## config.mk

```make
export PLATFORM = ihp-sg13g2
export DESIGN_NAME = uart_rx_async_flat
export DESIGN_NICKNAME = d
export VERILOG_FILES = /design/src/rtl/uart_rx_async_if.sv /design/src/rtl/uart_rx_async.sv /design/src/flat_wrapper.sv
export SDC_FILE = /design/constraint.sdc
export NUM_CORES = 1
export LEC_CHECK = 0
export BUFFER_PORTS_ARGS = -buffer_cell sg13g2_buf_4
export CORE_MARGIN = 22
export CORE_UTILIZATION = 25
export DETAILED_ROUTE_END_ITERATION = 12
export HOLD_SLACK_MARGIN = 0.02
export PLACE_DENSITY = 0.37
export SYNTH_ARGS = -nofsm -noshare
export SYNTH_HDL_FRONTEND = slang
export SYNTH_SLANG_ARGS = --single-unit
```

## constraint.sdc

```tcl
create_clock -name clk -period 1.9 [get_ports clk]
set_clock_uncertainty 0.15 [all_clocks]
set_input_delay 0.285 -clock clk [delete_from_list [all_inputs] [get_ports clk]]
set_output_delay 0.285 -clock clk [all_outputs]
set_load 0.005 [all_outputs]
```

## src/rtl/uart_rx_async_if.sv

```systemverilog
// uart_rx_async_if
// Host-side bus of the UART receiver: the delivered byte, its status flags,
// the FIFO write strobe, and the CPU pulses that acknowledge/clear them.
//   rx_byte             receiver -> host   last received byte
//   receive_full        receiver -> host   byte waiting in the holding register
//   overflow            receiver -> host   sticky: a byte was lost
//   parity_err          receiver -> host   sticky: parity mismatch
//   framing_error       receiver -> host   sticky: stop bit sampled 0
//   fifo_write          receiver -> host   active-low one-clk RX FIFO write strobe
//   read_rx_byte        host -> receiver   clears receive_full and overflow
//   clear_parity        host -> receiver   clears parity_err
//   clear_framing_error host -> receiver   clears framing_error
//   fifo_full           host -> receiver   RX FIFO cannot accept a write
interface uart_rx_async_if;
   logic [7:0] rx_byte;
   logic       receive_full;
   logic       overflow;
   logic       parity_err;
   logic       framing_error;
   logic       fifo_write;
   logic       read_rx_byte;
   logic       clear_parity;
   logic       clear_framing_error;
   logic       fifo_full;

   modport master (
      input  rx_byte, receive_full, overflow, parity_err, framing_error, fifo_write,
      output read_rx_byte, clear_parity, clear_framing_error, fifo_full
   );

   modport slave (
      output rx_byte, receive_full, overflow, parity_err, framing_error, fifo_write,
      input  read_rx_byte, clear_parity, clear_framing_error, fifo_full
   );
endinterface

```

## src/rtl/uart_rx_async.sv

```systemverilog
// uart_rx_async
// Asynchronous UART receiver. Oversamples rx at 16x baud (baud_clock enable),
// qualifies the start bit at its centre, shifts in 7 or 8 data bits LSB-first,
// optionally checks parity, checks the stop bit and delivers the byte either
// to a holding register (RX_FIFO = 0) or as a write strobe to an RX FIFO.
// Ports:
//   clk, reset_n       system clock, asynchronous active-low reset
//   baud_clock         one-clk enable at 16x the baud rate
//   rx                 serial input, asynchronous to clk
//   bit8               1 = 8 data bits, 0 = 7 data bits
//   parity_en          1 = parity bit follows the data bits
//   odd_n_even         1 = odd parity, 0 = even parity
//   host               host-side bus (byte, flags, FIFO strobe, clears)
module uart_rx_async #(
   parameter int RX_FIFO = 0
) (
   input  logic            clk,
   input  logic            reset_n,
   input  logic            baud_clock,
   input  logic            rx,
   input  logic            bit8,
   input  logic            parity_en,
   input  logic            odd_n_even,
   uart_rx_async_if.slave  host
);

   typedef enum logic [1:0] {
      rx_idle,
      rx_data,
      rx_parity,
      rx_stop
   } rx_state_t;

   rx_state_t  state_q, state_d;
   logic       rx_meta_q, rx_meta_d;
   logic       rx_s_q, rx_s_d;
   logic [3:0] sample_cnt_q, sample_cnt_d;
   logic [3:0] bit_cnt_q, bit_cnt_d;
   logic [7:0] shift_q, shift_d;
   logic       parity_acc_q, parity_acc_d;
   logic       parity_bad_q, parity_bad_d;
   logic [7:0] rx_byte_q, rx_byte_d;
   logic       receive_full_q, receive_full_d;
   logic       overflow_q, overflow_d;
   logic       parity_err_q, parity_err_d;
   logic       framing_error_q, framing_error_d;
   logic       fifo_write_q, fifo_write_d;

   logic       complete;
   logic [3:0] last_bit;
   logic [7:0] frame_byte;

   assign last_bit   = bit8 ? 4'd7 : 4'd6;
   // In 7-bit mode the data sits in shift[7:1] after seven right shifts.
   assign frame_byte = bit8 ? shift_q : {1'b0, shift_q[7:1]};

   always_ff @(posedge clk or negedge reset_n) begin
      if (!reset_n) begin
         state_q         <= rx_idle;
         rx_meta_q       <= 1'b1;
         rx_s_q          <= 1'b1;
         sample_cnt_q    <= '0;
         bit_cnt_q       <= '0;
         shift_q         <= '0;
         parity_acc_q    <= 1'b0;
         parity_bad_q    <= 1'b0;
         rx_byte_q       <= '0;
         receive_full_q  <= 1'b0;
         overflow_q      <= 1'b0;
         parity_err_q    <= 1'b0;
         framing_error_q <= 1'b0;
         fifo_write_q    <= 1'b1;
      end else begin
         state_q         <= state_d;
         rx_meta_q       <= rx_meta_d;
         rx_s_q          <= rx_s_d;
         sample_cnt_q    <= sample_cnt_d;
         bit_cnt_q       <= bit_cnt_d;
         shift_q         <= shift_d;
         parity_acc_q    <= parity_acc_d;
         parity_bad_q    <= parity_bad_d;
         rx_byte_q       <= rx_byte_d;
         receive_full_q  <= receive_full_d;
         overflow_q      <= overflow_d;
         parity_err_q    <= parity_err_d;
         framing_error_q <= framing_error_d;
         fifo_write_q    <= fifo_write_d;
      end
   end

   // Frame sequencing. Entering rx_data happens at the start-bit centre, so
   // every following 16-pulse wrap lands on the centre of the next bit.
   always_comb begin
      state_d      = state_q;
      rx_meta_d    = rx;
      rx_s_d       = rx_meta_q;
      sample_cnt_d = sample_cnt_q;
      bit_cnt_d    = bit_cnt_q;
      shift_d      = shift_q;
      parity_acc_d = parity_acc_q;
      parity_bad_d = parity_bad_q;
      complete     = 1'b0;

      case (state_q)
         rx_idle: begin
            // A line that returns high before the start centre is a glitch.
            if (rx_s_q) begin
               sample_cnt_d = '0;
            end else if (baud_clock) begin
               if (sample_cnt_q == 4'd7) begin
                  state_d      = rx_data;
                  sample_cnt_d = '0;
                  bit_cnt_d    = '0;
                  shift_d      = '0;
                  parity_acc_d = 1'b0;
                  parity_bad_d = 1'b0;
               end else begin
                  sample_cnt_d = sample_cnt_q + 4'd1;
               end
            end
         end
         rx_data: begin
            if (baud_clock) begin
               sample_cnt_d = sample_cnt_q + 4'd1;
               if (sample_cnt_q == 4'd15) begin
                  shift_d      = {rx_s_q, shift_q[7:1]};
                  parity_acc_d = parity_acc_q ^ rx_s_q;
                  bit_cnt_d    = bit_cnt_q + 4'd1;
                  if (bit_cnt_q == last_bit) begin
                     state_d = parity_en ? rx_parity : rx_stop;
                  end
               end
            end
         end
         rx_parity: begin
            if (baud_clock) begin
               sample_cnt_d = sample_cnt_q + 4'd1;
               if (sample_cnt_q == 4'd15) begin
                  parity_bad_d = rx_s_q ^ odd_n_even ^ parity_acc_q;
                  state_d      = rx_stop;
               end
            end
         end
         rx_stop: begin
            // Back to idle at the stop centre so the next start edge can be
            // tracked during the second half of the stop bit.
            if (baud_clock) begin
               sample_cnt_d = sample_cnt_q + 4'd1;
               if (sample_cnt_q == 4'd15) begin
                  complete = 1'b1;
                  state_d  = rx_idle;
               end
            end
         end
         default: state_d = rx_idle;
      endcase
   end

   // Delivery and sticky flags. Clears are applied first so a completion on
   // the same clk wins; a read on the completion clk still forgives overflow.
   always_comb begin
      rx_byte_d       = rx_byte_q;
      receive_full_d  = receive_full_q;
      overflow_d      = overflow_q;
      parity_err_d    = parity_err_q;
      framing_error_d = framing_error_q;
      fifo_write_d    = 1'b1;

      if (host.read_rx_byte) begin
         receive_full_d = 1'b0;
         overflow_d     = 1'b0;
      end
      if (host.clear_parity) begin
         parity_err_d = 1'b0;
      end
      if (host.clear_framing_error) begin
         framing_error_d = 1'b0;
      end

      if (complete) begin
         rx_byte_d = frame_byte;
         if (parity_bad_q) begin
            parity_err_d = 1'b1;
         end
         if (!rx_s_q) begin
            framing_error_d = 1'b1;
         end
         if (RX_FIFO != 0) begin
            if (host.fifo_full) begin
               overflow_d = 1'b1;
            end else begin
               fifo_write_d = 1'b0;
            end
         end else begin
            receive_full_d = 1'b1;
            if (receive_full_q && !host.read_rx_byte) begin
               overflow_d = 1'b1;
            end
         end
      end
   end

   assign host.rx_byte       = rx_byte_q;
   assign host.receive_full  = receive_full_q;
   assign host.overflow      = overflow_q;
   assign host.parity_err    = parity_err_q;
   assign host.framing_error = framing_error_q;
   assign host.fifo_write    = fifo_write_q;

endmodule
```

## src/flat_wrapper.sv

```systemverilog
// flat-port wrapper written by rule: the top's interface ports become plain ports
module uart_rx_async_flat 
#(
   parameter int RX_FIFO = 0
)
  (clk, reset_n, baud_clock, rx, bit8, parity_en, odd_n_even, host_rx_byte, host_receive_full, host_overflow, host_parity_err, host_framing_error, host_fifo_write, host_read_rx_byte, host_clear_parity, host_clear_framing_error, host_fifo_full);
  uart_rx_async_if host_i ();
  input  logic clk;
  input  logic reset_n;
  input  logic baud_clock;
  input  logic rx;
  input  logic bit8;
  input  logic parity_en;
  input  logic odd_n_even;
  output wire logic [$bits(host_i.rx_byte)-1:0] host_rx_byte;
  output wire logic [$bits(host_i.receive_full)-1:0] host_receive_full;
  output wire logic [$bits(host_i.overflow)-1:0] host_overflow;
  output wire logic [$bits(host_i.parity_err)-1:0] host_parity_err;
  output wire logic [$bits(host_i.framing_error)-1:0] host_framing_error;
  output wire logic [$bits(host_i.fifo_write)-1:0] host_fifo_write;
  input wire logic [$bits(host_i.read_rx_byte)-1:0] host_read_rx_byte;
  input wire logic [$bits(host_i.clear_parity)-1:0] host_clear_parity;
  input wire logic [$bits(host_i.clear_framing_error)-1:0] host_clear_framing_error;
  input wire logic [$bits(host_i.fifo_full)-1:0] host_fifo_full;
  assign host_rx_byte = host_i.rx_byte;
  assign host_receive_full = host_i.receive_full;
  assign host_overflow = host_i.overflow;
  assign host_parity_err = host_i.parity_err;
  assign host_framing_error = host_i.framing_error;
  assign host_fifo_write = host_i.fifo_write;
  assign host_i.read_rx_byte = host_read_rx_byte;
  assign host_i.clear_parity = host_clear_parity;
  assign host_i.clear_framing_error = host_clear_framing_error;
  assign host_i.fifo_full = host_fifo_full;
  uart_rx_async #(.RX_FIFO(RX_FIFO)) u_core (.clk(clk), .reset_n(reset_n), .baud_clock(baud_clock), .rx(rx), .bit8(bit8), .parity_en(parity_en), .odd_n_even(odd_n_even), .host(host_i));
endmodule
```

==> impl_results.md, run 1 <==
- Status: finished clean
- Reg-to-reg startpoint: u_core.sample_cnt_q[0]
- Simple-gate portion of the synthesized area: between 15 and 20%
- Synth top area share: roughly 55%
- Max-Cap Viols: 0
- Core area: between 0.01 and 0.015 sq mm
- Synth cell types: 25
- Worst setup EP type: flip-flop
- Internal power: between 0.001 and 0.0015 W
- Routed wl Metal3: ~2800 um
- Antenna violations before repair: 0
- Dominant cell type by area after synthesis: dfrbpq_1
- Setup bufs post-CTS: 0
- Vias in the first global route: roughly 1400
- Tightest Pin Transition: approximately 0.23 ns
- Max-fanout violation count: 0
- Post-Synthesis Cells: 170
- Cts bufs inserted: 9
- Count leader, synth: dfrbpq_1
- Worst rel slew slack: between 90% and 100%
- DIE AREA: 0.0237 sq mm
- Ranking of synthesized cells by area: dfrbpq_1 55%, mux2_1 5.4%, o21ai_1 5.1%, nand2_1 3.4%, nor2b_1 3.3%
- Initial DRC Count: 50
- Final hold violation count: 0
- Number of I/O port buffers: 21
- Combinational power share: approximately 3.8%
- Worst path required time: between 1.5 and 2 ns
- Fillers: between 700 and 800
- Grt ovf: 0
- Worst R2R Path Depth: 5
- Drt first pass iters: 4
- P_leak: just over 500 nW
- HP Start: u_core.rx_meta_q
- Wl on Metal2: approximately 2500 um
- Total Wirelength: 5310 um
- Period minus WS final: roughly 1.4 ns
- Tap Cells: 0
- Share of layout cells above drive strength 1: 15.6%
- Worst setup SP type: flip-flop
- Worst reg2reg endpoint: u_core.host.rx_byte[2]
- Setup TNS: 0 ns
- First-pass GRT wire length: approximately 8400 um
- Chip width: between 150 and 200 um
- Syn Std Cell Area: 0.00303 sq mm
- Post-CTS sizing: 0
- Top Ports: 24
- Worst hold path endpoint: u_core.rx_s_q
- Root Driver: buf_4
- Hold crit path type: flip-flop to flip-flop
- Avg Inst Size Synth: 17.8 sq um
- Std-Cell Rows: 28
- Top post-synthesis cells by count: 34 x dfrbpq_1, 17 x o21ai_1, 14 x nand2_1, 11 x nor2b_1, 10 x a21oi_1
- CTS tree: built
- Remaining DRCs: 0
- Initial core utilization: between 20% and 30%
- # clock sinks: 34
- Clock Power Share: a little over a quarter
- Worst EP arrival: 1.34 ns
- P&R area growth vs syn: 16.3%
- Main combinational cell family by area after synthesis: simple AND/OR/NAND/NOR gates
- WL Metal4: 28 um
- Net Sw Power: 0.000222 W
- Number of hold buffers added after CTS: 1
- H-Tree Level Count: 3
- Post-DRT Antenna Nets: 0
- Die Y: between 150 and 200 um
- Final GP Congestion: ~0.53
- Worst-path clk slew: about 0.04 ns
- Synth Flop Type: dfrbpq_1
- DP HPWL: approximately 4000 um
- Worst hold stages: 0
- Sequential share of the synthesized area: between 50 and 60%
- Post-synthesis mux area share: approximately 5.4%
- Switching share of power: between 10% and 20%
- Seq pwr share: a little over two thirds
- Register bit total from synthesis: 34
- Total track usage: 3.32%
- Syn Nets: between 150 and 200
- Critical-path maximum fanout: 8
- Internal reg-to-reg setup slack: about 0.5 ns
- XOR/XNOR Fraction of Synth Area: under 10%
- WL/cell: 25.0 um
- Fin crit share: approximately three quarters
- Crit. Startpoint: u_core.sample_cnt_q[0]
- Yosys warnings: 1
- Post-layout net count: ~220
- Vias per Instance: approximately 5.9
- Clock Latency Late Sink: 0.23 ns
- CTS Buffer Depth: 2
- WS Path Type: flip-flop to flip-flop
- Via Count: roughly 1200
- Setup violators final: 0
- PD cells: 399 mW/mm^2
- Fmax: between 700 and 800 MHz
- Largest net degree at the start of global routing: 9
- Maximum vdd drop: roughly 3.4 mV
- Area after DPL: 0.00334 sq mm
- Fin util: 30.3%
- RSZ-0062 raised after global routing: no
- WHS: between 0.04 and 0.05 ns
- Compound-Gate Fraction of Synth Area: around 10%
- Final instance area: ~0.0035 sq mm
- Fin. max-slew vios: 0
- Diode count: 0
==> layer usage <==
layer	part of all wire, %	up-vias	track usage, %
Metal5	0	-	0
Metal4	0.53	0	0
Metal3	52	4	5.93
Metal2	47	561	7.48
Metal1	-	676	-
==> power by group through the flow <==
stage / Combinational [W] / Clock (W) / Sequential (W)
floorplan: 0.0000258 / 0 / 0.000993
global placement: 0.0000515 / 0 / 0.000995
detailed placement: 0.0000529 / 0 / 0.000995
CTS: 0.0000548 / 0.000382 / 0.000983
global route: 0.0000600 / 0.000409 / 0.000983
finish: 0.0000537 / 0.000369 / 0.000983
==> final cells by class <==
type,instances,area (sq um),share of cell area [%]
clock buffers,9,131,3.71
clock inverters,6,32.7,0.928
inverters,5,27.2,0.773
multi-input cells,117,1200,34.2
flip-flops and latches,34,1670,47.3
tie cells,1,7.26,0.206
repair buffers,40,454,12.9
==> state kept, by name, summed over array words and instances, names as in the netlist <==
signal                     flops
u_core.rx_s_q                  1
u_core.host.overflow           1
u_core.rx_meta_q               1
u_core.state_q                 2
u_core.sample_cnt_q            4
u_core.parity_acc_q            1
u_core.host.parity_err         1
u_core.parity_bad_q            1
u_core.shift_q                 8
u_core.bit_cnt_q               4
u_core.host.rx_byte            8
u_core.host.framing_error      1
u_core.host.receive_full       1
==> worst max path at each step <==
stage | to | slack, ns | cells after the start
2_1_floorplan | u_core.host.rx_byte[0] | 0.75 | 5
3_3_place_gp | u_core.host.rx_byte[0] | 0.38 | 6
3_5_place_dp | u_core.host.rx_byte[2] | 0.36 | 6
4_1_cts | u_core.host.rx_byte[2] | 0.49 | 5
5_1_grt | u_core.host.rx_byte[0] | 0.38 | 5
6_report | u_core.host.rx_byte[2] | 0.51 | 5
==> layout by cell type (no fill, tap or decap), drive strengths merged <==
cell type / Yosys / layout
nand2: 14 / 14
dlygate4sd3: 0 / 1
o21ai: 17 / 17
nand3b: 1 / 1
a21o: 5 / 5
dfrbpq: 34 / 34
nand2b: 7 / 7
tiehi: 1 / 1
xor2: 4 / 4
inv: 5 / 11
a21oi: 10 / 10
and2: 7 / 7
nor2b: 11 / 11
mux2: 9 / 9
xnor2: 5 / 5
nand4: 3 / 3
nand3: 7 / 7
and4: 1 / 1
buf: 13 / 48
nor4: 3 / 3
nor2: 7 / 7
nor3: 6 / 6
==> per-stage QoR <==
stage | power [W] | std cells | worst slack (ns)
finish | 0.00141 | 212 | 0.506
floorplan | 0.00102 | 170 | 0.750
detailed placement | 0.00105 | 196 | 0.361
global placement | 0.00105 | 196 | 0.380
CTS | 0.00142 | 212 | 0.492
global route | 0.00145 | 212 | 0.379
==> cells by family after synthesis <==
group	after synthesis
XOR/XNOR	9
AO/OA/AOI/OAI	32
flip-flops	34
buffers and inverters	18
multiplexers	9
AND/OR/NAND/NOR	67
other	1
==> critical path, cell delays in order (launching register included) <==
cell	delay [ns]
dfrbpq_1	0.23
and4_1	0.28
nand4_1	0.15
buf_1	0.17
buf_1	0.17
o21ai_1	0.12
No activity file was read; power rests on OpenSTA's default activity.
==> run 2, diff against run 1 <==
--- a/config.mk
+++ b/config.mk
@@ -10,7 +10,7 @@
 export CORE_UTILIZATION = 25
 export DETAILED_ROUTE_END_ITERATION = 12
 export HOLD_SLACK_MARGIN = 0.02
-export PLACE_DENSITY = 0.37
+export PLACE_DENSITY = 0.39
 export SYNTH_ARGS = -nofsm -noshare
 export SYNTH_HDL_FRONTEND = slang
 export SYNTH_SLANG_ARGS = --single-unit
==> constraint.sdc (replaced) <==
create_clock -name clk -period 1.1 [get_ports clk]
set_clock_uncertainty 0.15 [all_clocks]
set_input_delay 0.165 -clock clk [delete_from_list [all_inputs] [get_ports clk]]
set_output_delay 0.165 -clock clk [all_outputs]
set_load 0.005 [all_outputs]
==> run 2 against run 1 <==
Compared with the run above: the run now ends with negative setup slack unresolved; count of clock-buffer cells in the layout unchanged; worst hold slack worse by 0.0042 ns; clock power up 70%; final cell count up 11%; global-route usage up 0.080 points; die area unchanged; setup slack worse by 0.57 ns; utilization up 3.5 points; first-iteration DRC count down 14%; non-clock buffer count up 24; fmax up 20%; critical path depth up 1; critical path type unchanged.
==> impl_results.md, run 2 (synthesized netlist as in run 1, its figures left out) <==
- Worst-path clk slew: 0.04 ns (about the same)
- Root Driver: buf_4
- Initial core utilization: 26.0% (unchanged)
- Chip width: 154 um (unchanged)
- Std-Cell Rows: 28 (unchanged)
- Tightest Pin Transition: 0.227 ns (-0.00374 ns)
- Clock Power Share: 25.7% (-0.5 points)
- Antenna violations before repair: 0 (unchanged)
- Vias in the first global route: 1399 (+1.7%)
- Worst hold path endpoint: u_core.host.rx_byte[4]
- Post-DRT Antenna Nets: 0 (unchanged)
- # clock sinks: 34 (unchanged)
- Worst R2R Path Depth: 6 (+1)
- Total track usage: 3.40% (+0.080 points)
- Fin crit share: 105% (+32 points)
- Core area: 0.0116 sq mm (unchanged)
- PD cells: 622 mW/mm^2 (+56%)
- Worst reg2reg endpoint: u_core.bit_cnt_q[1]
- Status: finished with violations
- DP HPWL: 4120 um (+2.9%)
- Failing checks: negative setup slack
- Fmax: 862 MHz (+20%)
- Slowest-stage cell, CP: dfrbpq_2
- Fillers: 770 (-1.8%)
- Combinational power share: 4.8% (+1.0 points)
- Setup ws final: -0.0598 ns (-0.566 ns)
- Number of I/O port buffers: 21 (unchanged)
- Period minus WS final: 1.16 ns (-0.234 ns)
- Final GP Congestion: 0.511 (-4.0%)
- Max-fanout violation count: 0 (unchanged)
- Hold crit path type: primary input to flip-flop
- Largest net degree at the start of global routing: 9 (unchanged)
- Critical-path maximum fanout: 5 (-3)
- Cells after DPL: 213 (+8.7%)
- HP Start: bit8
- Via Count: 1333 (+7.4%)
- Drt first pass iters: 4 (unchanged)
- Fin util: 33.7% (+3.5 points)
- Share of layout cells above drive strength 1: 25.4% (+9.9 points)
- Fin. max-slew vios: 0 (unchanged)
- Buf+Inv Stages, Crit Path: 2 (unchanged)
- H-Tree Level Count: 3 (unchanged)
- Routed wl Metal3: 2500 um (-9.8%)
- Internal reg-to-reg setup slack: -0.06 ns (-0.57 ns)
- WS Path Type: flip-flop to flip-flop
- Clock Latency Late Sink: 0.23 ns (about the same)
- CP delay by family, top: simple AND/OR/NAND/NOR gates
- Final instance area: 0.00392 sq mm (+11%)
- Worst EP arrival: 1.13 ns (-0.21 ns)
- Final hold violation count: 0 (unchanged)
- WL/cell: 23.7 um (-5.4%)
- Tap Cells: 0 (unchanged)
- P_leak: 501 nW (-3.6%)
- Non-Filler Instances: 236 (+11%)
- First-pass GRT wire length: 8650 um (+2.8%)
- Area after DPL: 0.00353 sq mm (+5.6%)
- Post-layout net count: 243 (+11%)
- DIE AREA: 0.0237 sq mm (unchanged)
- Worst path required time: 1.07 ns (-0.77 ns)
- Worst setup SP type: flip-flop
- CTS Buffer Depth: 2 (unchanged)
- Maximum vdd drop: 3.34 mV (-2.4%)
- Diode count: 0 (unchanged)
- Critical Path, Cell by Cell: and4_2, buf_2, buf_8, nand3_1, xnor2_1, a21o_1
- Setup TNS: -0.179 ns (-0.179 ns)
- Cts bufs inserted: 9 (unchanged)
- CTS tree: built
- Reg-to-reg startpoint: u_core.sample_cnt_q[2]
- Vias per Instance: 5.65 (-3.5%)
- RSZ-0062 raised after global routing: yes
- Switching share of power: 15.6% (-0.20 points)
- Worst setup EP type: flip-flop
- Top Ports: 24 (unchanged)
- Critical Path Max Stage Delay: 0.20 ns (-0.08 ns)
- Commonest cells after routing, fill and taps aside: 33 x buf_4, 31 x dfrbpq_1, 23 x buf_1, 17 x o21ai_1
- Pwr Total: 0.00244 W (+74%)
- Internal power: 0.00206 W (+74%)
- Net Sw Power: 0.000381 W (+71%)
- Worst rel slew slack: 90.9% (+0.15 points)
- Setup violators final: 6 (+6)
- Grt ovf: 0 (unchanged)
- Initial DRC Count: 43 (-14%)
- Total Wirelength: 5590 um (+5.3%)
- Remaining DRCs: 0 (unchanged)
- Most common cell after layout, fill and taps aside: buf_4
- WL Metal4: 88 um (+210%)
- Worst hold stages: 3 (+3)
- Top routing layer used: Metal4
- Seq pwr share: 69.5% (-0.4 points)
- Wl on Metal2: 3000 um (+20%)
- Max-Cap Viols: 0 (unchanged)
- Die Y: 154 um (unchanged)
- P&R area growth vs syn: 29.6%
run 2: per-stage QoR:
step           setup slack (ns)  hold WS, ns
6_report                -0.0598       0.0413
5_1_grt                  -0.120       0.0421
4_1_cts                 -0.0389       0.0421
3_5_place_dp             -0.114       0.0342
3_3_place_gp            -0.0847       0.0345
2_1_floorplan            0.0228       0.0336
run 2: power by group through the flow:
stage	logic (W)	clock network (W)	registers, W
after floorplan	0.0000445	0	0.00171
after global placement	0.0000974	0	0.00171
after detailed placement	0.000100	0	0.00171
after CTS	0.000117	0.000653	0.00170
after global routing	0.000127	0.000713	0.00170
final	0.000116	0.000627	0.00170
run 2: area by class of cell:
cell class                 count  area [sq um]  area share (%)
clock buffer                   9           131            3.33
clock inverter                 6          32.7           0.833
inverter                       5          27.2           0.694
multi-input combinational    117          1260            32.1
sequential                    34          1670            42.6
tie                            1          7.26           0.185
timing repair buffer          64           793            20.2
run 2: worst register-to-register path: cells and delay by family (launching register included):
kind	cells	stage delay, ns
AO/OA/AOI/OAI	1	0.12
XOR/XNOR	1	0.12
buffers and inverters	2	0.16
flip-flops	1	0.20
AND/OR/NAND/NOR	2	0.29
run 2: per-layer routing:
layer	GRT usage [%]	up-vias
Metal4	0	0
Metal3	5.43	32
Metal5	0	-
Metal1	-	729
Metal2	8.51	572
run 2: repair_timing:
item	CTS	global route
hold buffers	5	0
cloned	0	0
pin swaps	13	6
setup buffers	1	2
gates resized for setup	11	10
hold endpoints to repair	9	0
setup endpoints to repair	27	28
run 2: worst max-delay path by stage:
stage / endpoint / startpoint / slack [ns] / cells after the start
2_1_floorplan: u_core.host.rx_byte[0] / u_core.sample_cnt_q[0] / 0.02 / 5
3_3_place_gp: u_core.bit_cnt_q[2] / baud_clock / -0.08 / 6
3_5_place_dp: u_core.parity_acc_q / baud_clock / -0.11 / 7
4_1_cts: u_core.host.rx_byte[6] / u_core.sample_cnt_q[1] / -0.04 / 5
5_1_grt: u_core.host.framing_error / u_core.sample_cnt_q[2] / -0.12 / 5
6_report: u_core.bit_cnt_q[1] / u_core.sample_cnt_q[2] / -0.06 / 6
==> run 3, diff against run 2 <==
--- a/config.mk
+++ b/config.mk
@@ -10,6 +10,7 @@
 export CORE_UTILIZATION = 25
 export DETAILED_ROUTE_END_ITERATION = 12
 export HOLD_SLACK_MARGIN = 0.02
+export MAX_ROUTING_LAYER = Metal4
 export PLACE_DENSITY = 0.39
 export SYNTH_ARGS = -nofsm -noshare
 export SYNTH_HDL_FRONTEND = slang
==> run 3 against run 2 <==
Compared with the run above: the run still ends with negative setup slack unresolved; register-to-register slack hardly changed; utilization is the same; via count up 0.38%; critical path type unchanged; largest cell class unchanged.
==> impl_results.md, run 3 (synthesized netlist as in run 1, its figures left out) <==
- Status: finished with violations
- Failing checks: negative setup slack
- Root Driver: buf_4
- Std-Cell Rows: 28 (unchanged)
- Core area: 0.0116 sq mm (unchanged)
- PD cells: 622 mW/mm^2 (about the same)
- Tap Cells: 0 (unchanged)
- Clock Latency Late Sink: 0.22 ns (about the same)
- Setup ws final: -0.0574 ns (+0.00241 ns)
- Worst setup SP type: flip-flop
- Post-DRT Antenna Nets: 0 (unchanged)
- Max-Cap Viols: 0 (unchanged)
- RSZ-0062 raised after global routing: yes
- Non-Filler Instances: 236 (unchanged)
- Worst hold stages: 3 (unchanged)
- WHS: 0.0444 ns (+0.00310 ns)
- CP delay by family, top: simple AND/OR/NAND/NOR gates
- Worst reg2reg endpoint: u_core.bit_cnt_q[1]
- Die Y: 154 um (unchanged)
- Final hold violation count: 0 (unchanged)
- Total Wirelength: 5590 um (about the same)
- P_leak: 501 nW (unchanged)
- P&R area growth vs syn: 29.6% (unchanged)
- Worst rel slew slack: 90.9% (about the same)
- Area after DPL: 0.00353 sq mm (unchanged)
- Post-layout net count: 243 (unchanged)
- Worst R2R Path Depth: 6 (unchanged)
- Critical-path maximum fanout: 5 (unchanged)
- Share of layout cells above drive strength 1: 25.4% (unchanged)
- Worst path required time: 1.06 ns (about the same)
- # clock sinks: 34 (unchanged)
- Period minus WS final: 1.16 ns (-0.00241 ns)
- Buf+Inv Stages, Crit Path: 2 (unchanged)
- Final GP Congestion: 0.613 (+20%)
- Worst hold path endpoint: u_core.host.rx_byte[4]
- CTS tree: built
- Critical Path Max Stage Delay: 0.20 ns (about the same)
- Worst-path clk slew: 0.04 ns (about the same)
- Fmax: 864 MHz (+0.21%)
- HP Start: bit8
- Total track usage: 4.72% (+1.3 points)
- Number of I/O port buffers: 21 (unchanged)
- First-pass GRT wire length: 8640 um (-0.16%)
- DIE AREA: 0.0237 sq mm (unchanged)
- Vias per Instance: 5.67 (+0.38%)
- CTS Buffer Depth: 2 (unchanged)
- WS Path Type: flip-flop to flip-flop
- Fin crit share: 105% (-0.22 points)
- Remaining DRCs: 0 (unchanged)
- Cts bufs inserted: 9 (unchanged)
- Max-fanout violation count: 0 (unchanged)
- Worst setup EP type: flip-flop
- H-Tree Level Count: 3 (unchanged)
- Worst EP arrival: 1.12 ns (about the same)
- Setup violators final: 7 (+1)
- Pwr Total: 0.00244 W (about the same)
- Via Count: 1338 (+0.38%)
- Vias in the first global route: 1414 (+1.1%)
- Most common cell after layout, fill and taps aside: buf_4
- WL/cell: 23.7 um (about the same)
- Reg-to-reg startpoint: u_core.sample_cnt_q[2]
- Initial core utilization: 26.0% (unchanged)
- Maximum vdd drop: 3.34 mV (about the same)
- Internal reg-to-reg setup slack: -0.06 ns (about the same)
- Cells after DPL: 213 (unchanged)
- Fillers: 770 (unchanged)
- Final instance area: 0.00392 sq mm (unchanged)
- Initial DRC Count: 43 (unchanged)
- Slowest-stage cell, CP: dfrbpq_2
- Critical Path, Cell by Cell: and4_2, buf_2, buf_8, nand3_1, xnor2_1, a21o_1
- Chip width: 154 um (unchanged)
- Tightest Pin Transition: 0.227 ns (-0.0000958 ns)
- Drt first pass iters: 4 (unchanged)
- Top Ports: 24 (unchanged)
- Diode count: 0 (unchanged)
- Largest net degree at the start of global routing: 9 (unchanged)
- Fin. max-slew vios: 0 (unchanged)
- Commonest cells after routing, fill and taps aside: 33 x buf_4, 31 x dfrbpq_1, 23 x buf_1, 17 x o21ai_1
- DP HPWL: 4120 um (unchanged)
- Antenna violations before repair: 0 (unchanged)
- Hold crit path type: primary input to flip-flop
- Grt ovf: 0 (unchanged)
## run 3: cell counts in the layout (fill, tap and decap cells not counted)
No cell type changed its count.
## run 3: cell type report
cell class	count	area, sq um	share of cell area, %
timing repair buffer	64	793	20.2
inverter	5	27.2	0.694
tie	1	7.26	0.185
multi-input combinational	117	1260	32.1
sequential	34	1670	42.6
clock inverter	6	32.7	0.833
clock buffer	9	131	3.33
## run 3: worst reg2reg max path, delay by kind of cell, from the launching register on
kind                      cells  stage delay [ns]
buffers and inverters         2             0.16
AOI/OAI and AO/OA             1             0.12
DFF                           1             0.20
and+or+nand+nor               2             0.29
xor gates and xnor gates      1             0.12
## run 3: worst max-delay path by stage
stage	startpoint	end	slack [ns]	depth (start not counted)
after global routing	u_core.sample_cnt_q[2]	u_core.host.framing_error	-0.12	5
after global placement	baud_clock	u_core.bit_cnt_q[2]	-0.08	6
after CTS	u_core.sample_cnt_q[1]	u_core.host.rx_byte[6]	-0.04	5
after detailed placement	baud_clock	u_core.parity_acc_q	-0.11	7
after floorplan	u_core.sample_cnt_q[0]	u_core.host.rx_byte[0]	0.02	5
final	u_core.sample_cnt_q[2]	u_core.bit_cnt_q[1]	-0.06	6
## run 3: power breakdown
part / internal [W] / total [W] / switching [W]
Sequential: 0.00168 / 0.00170 / 0.0000153
Clock: 0.000316 / 0.000628 / 0.000312
Combinational: 0.0000613 / 0.000116 / 0.0000547
Total: 0.00206 / 0.00244 / 0.000382
## run 3: timing repair
item                                   CTS  global route
cloned                                   0             0
setup buffers                            1             2
setup endpoints to repair               27            28
pin swaps                               13             6
endpoints found under the hold margin    9             0
resized for setup                       11            10
hold buffers                             5             0
## run 3: stage by stage
| step | setup WS [ns] | util, % | setup TNS [ns] |
|---|---|---|---|
| after detailed placement | -0.114 | 30.3 | -1.95 |
| after CTS | -0.0389 | 33.1 | -0.500 |
| after floorplan | 0.0228 | - | 0 |
| after global routing | -0.120 | 33.7 | -2.01 |
| after global placement | -0.0847 | 30.3 | -1.64 |
| final | -0.0574 | 33.7 | -0.183 |
## run 3: routing by layer
layer | vias up | routed length (um) | GRT usage (%)
Metal2 | 584 | 2960 | 8.47
Metal4 | 0 | 121 | 0
Metal3 | 25 | 2500 | 5.44
Metal5 | - | 0 | -
Metal1 | 729 | - | -
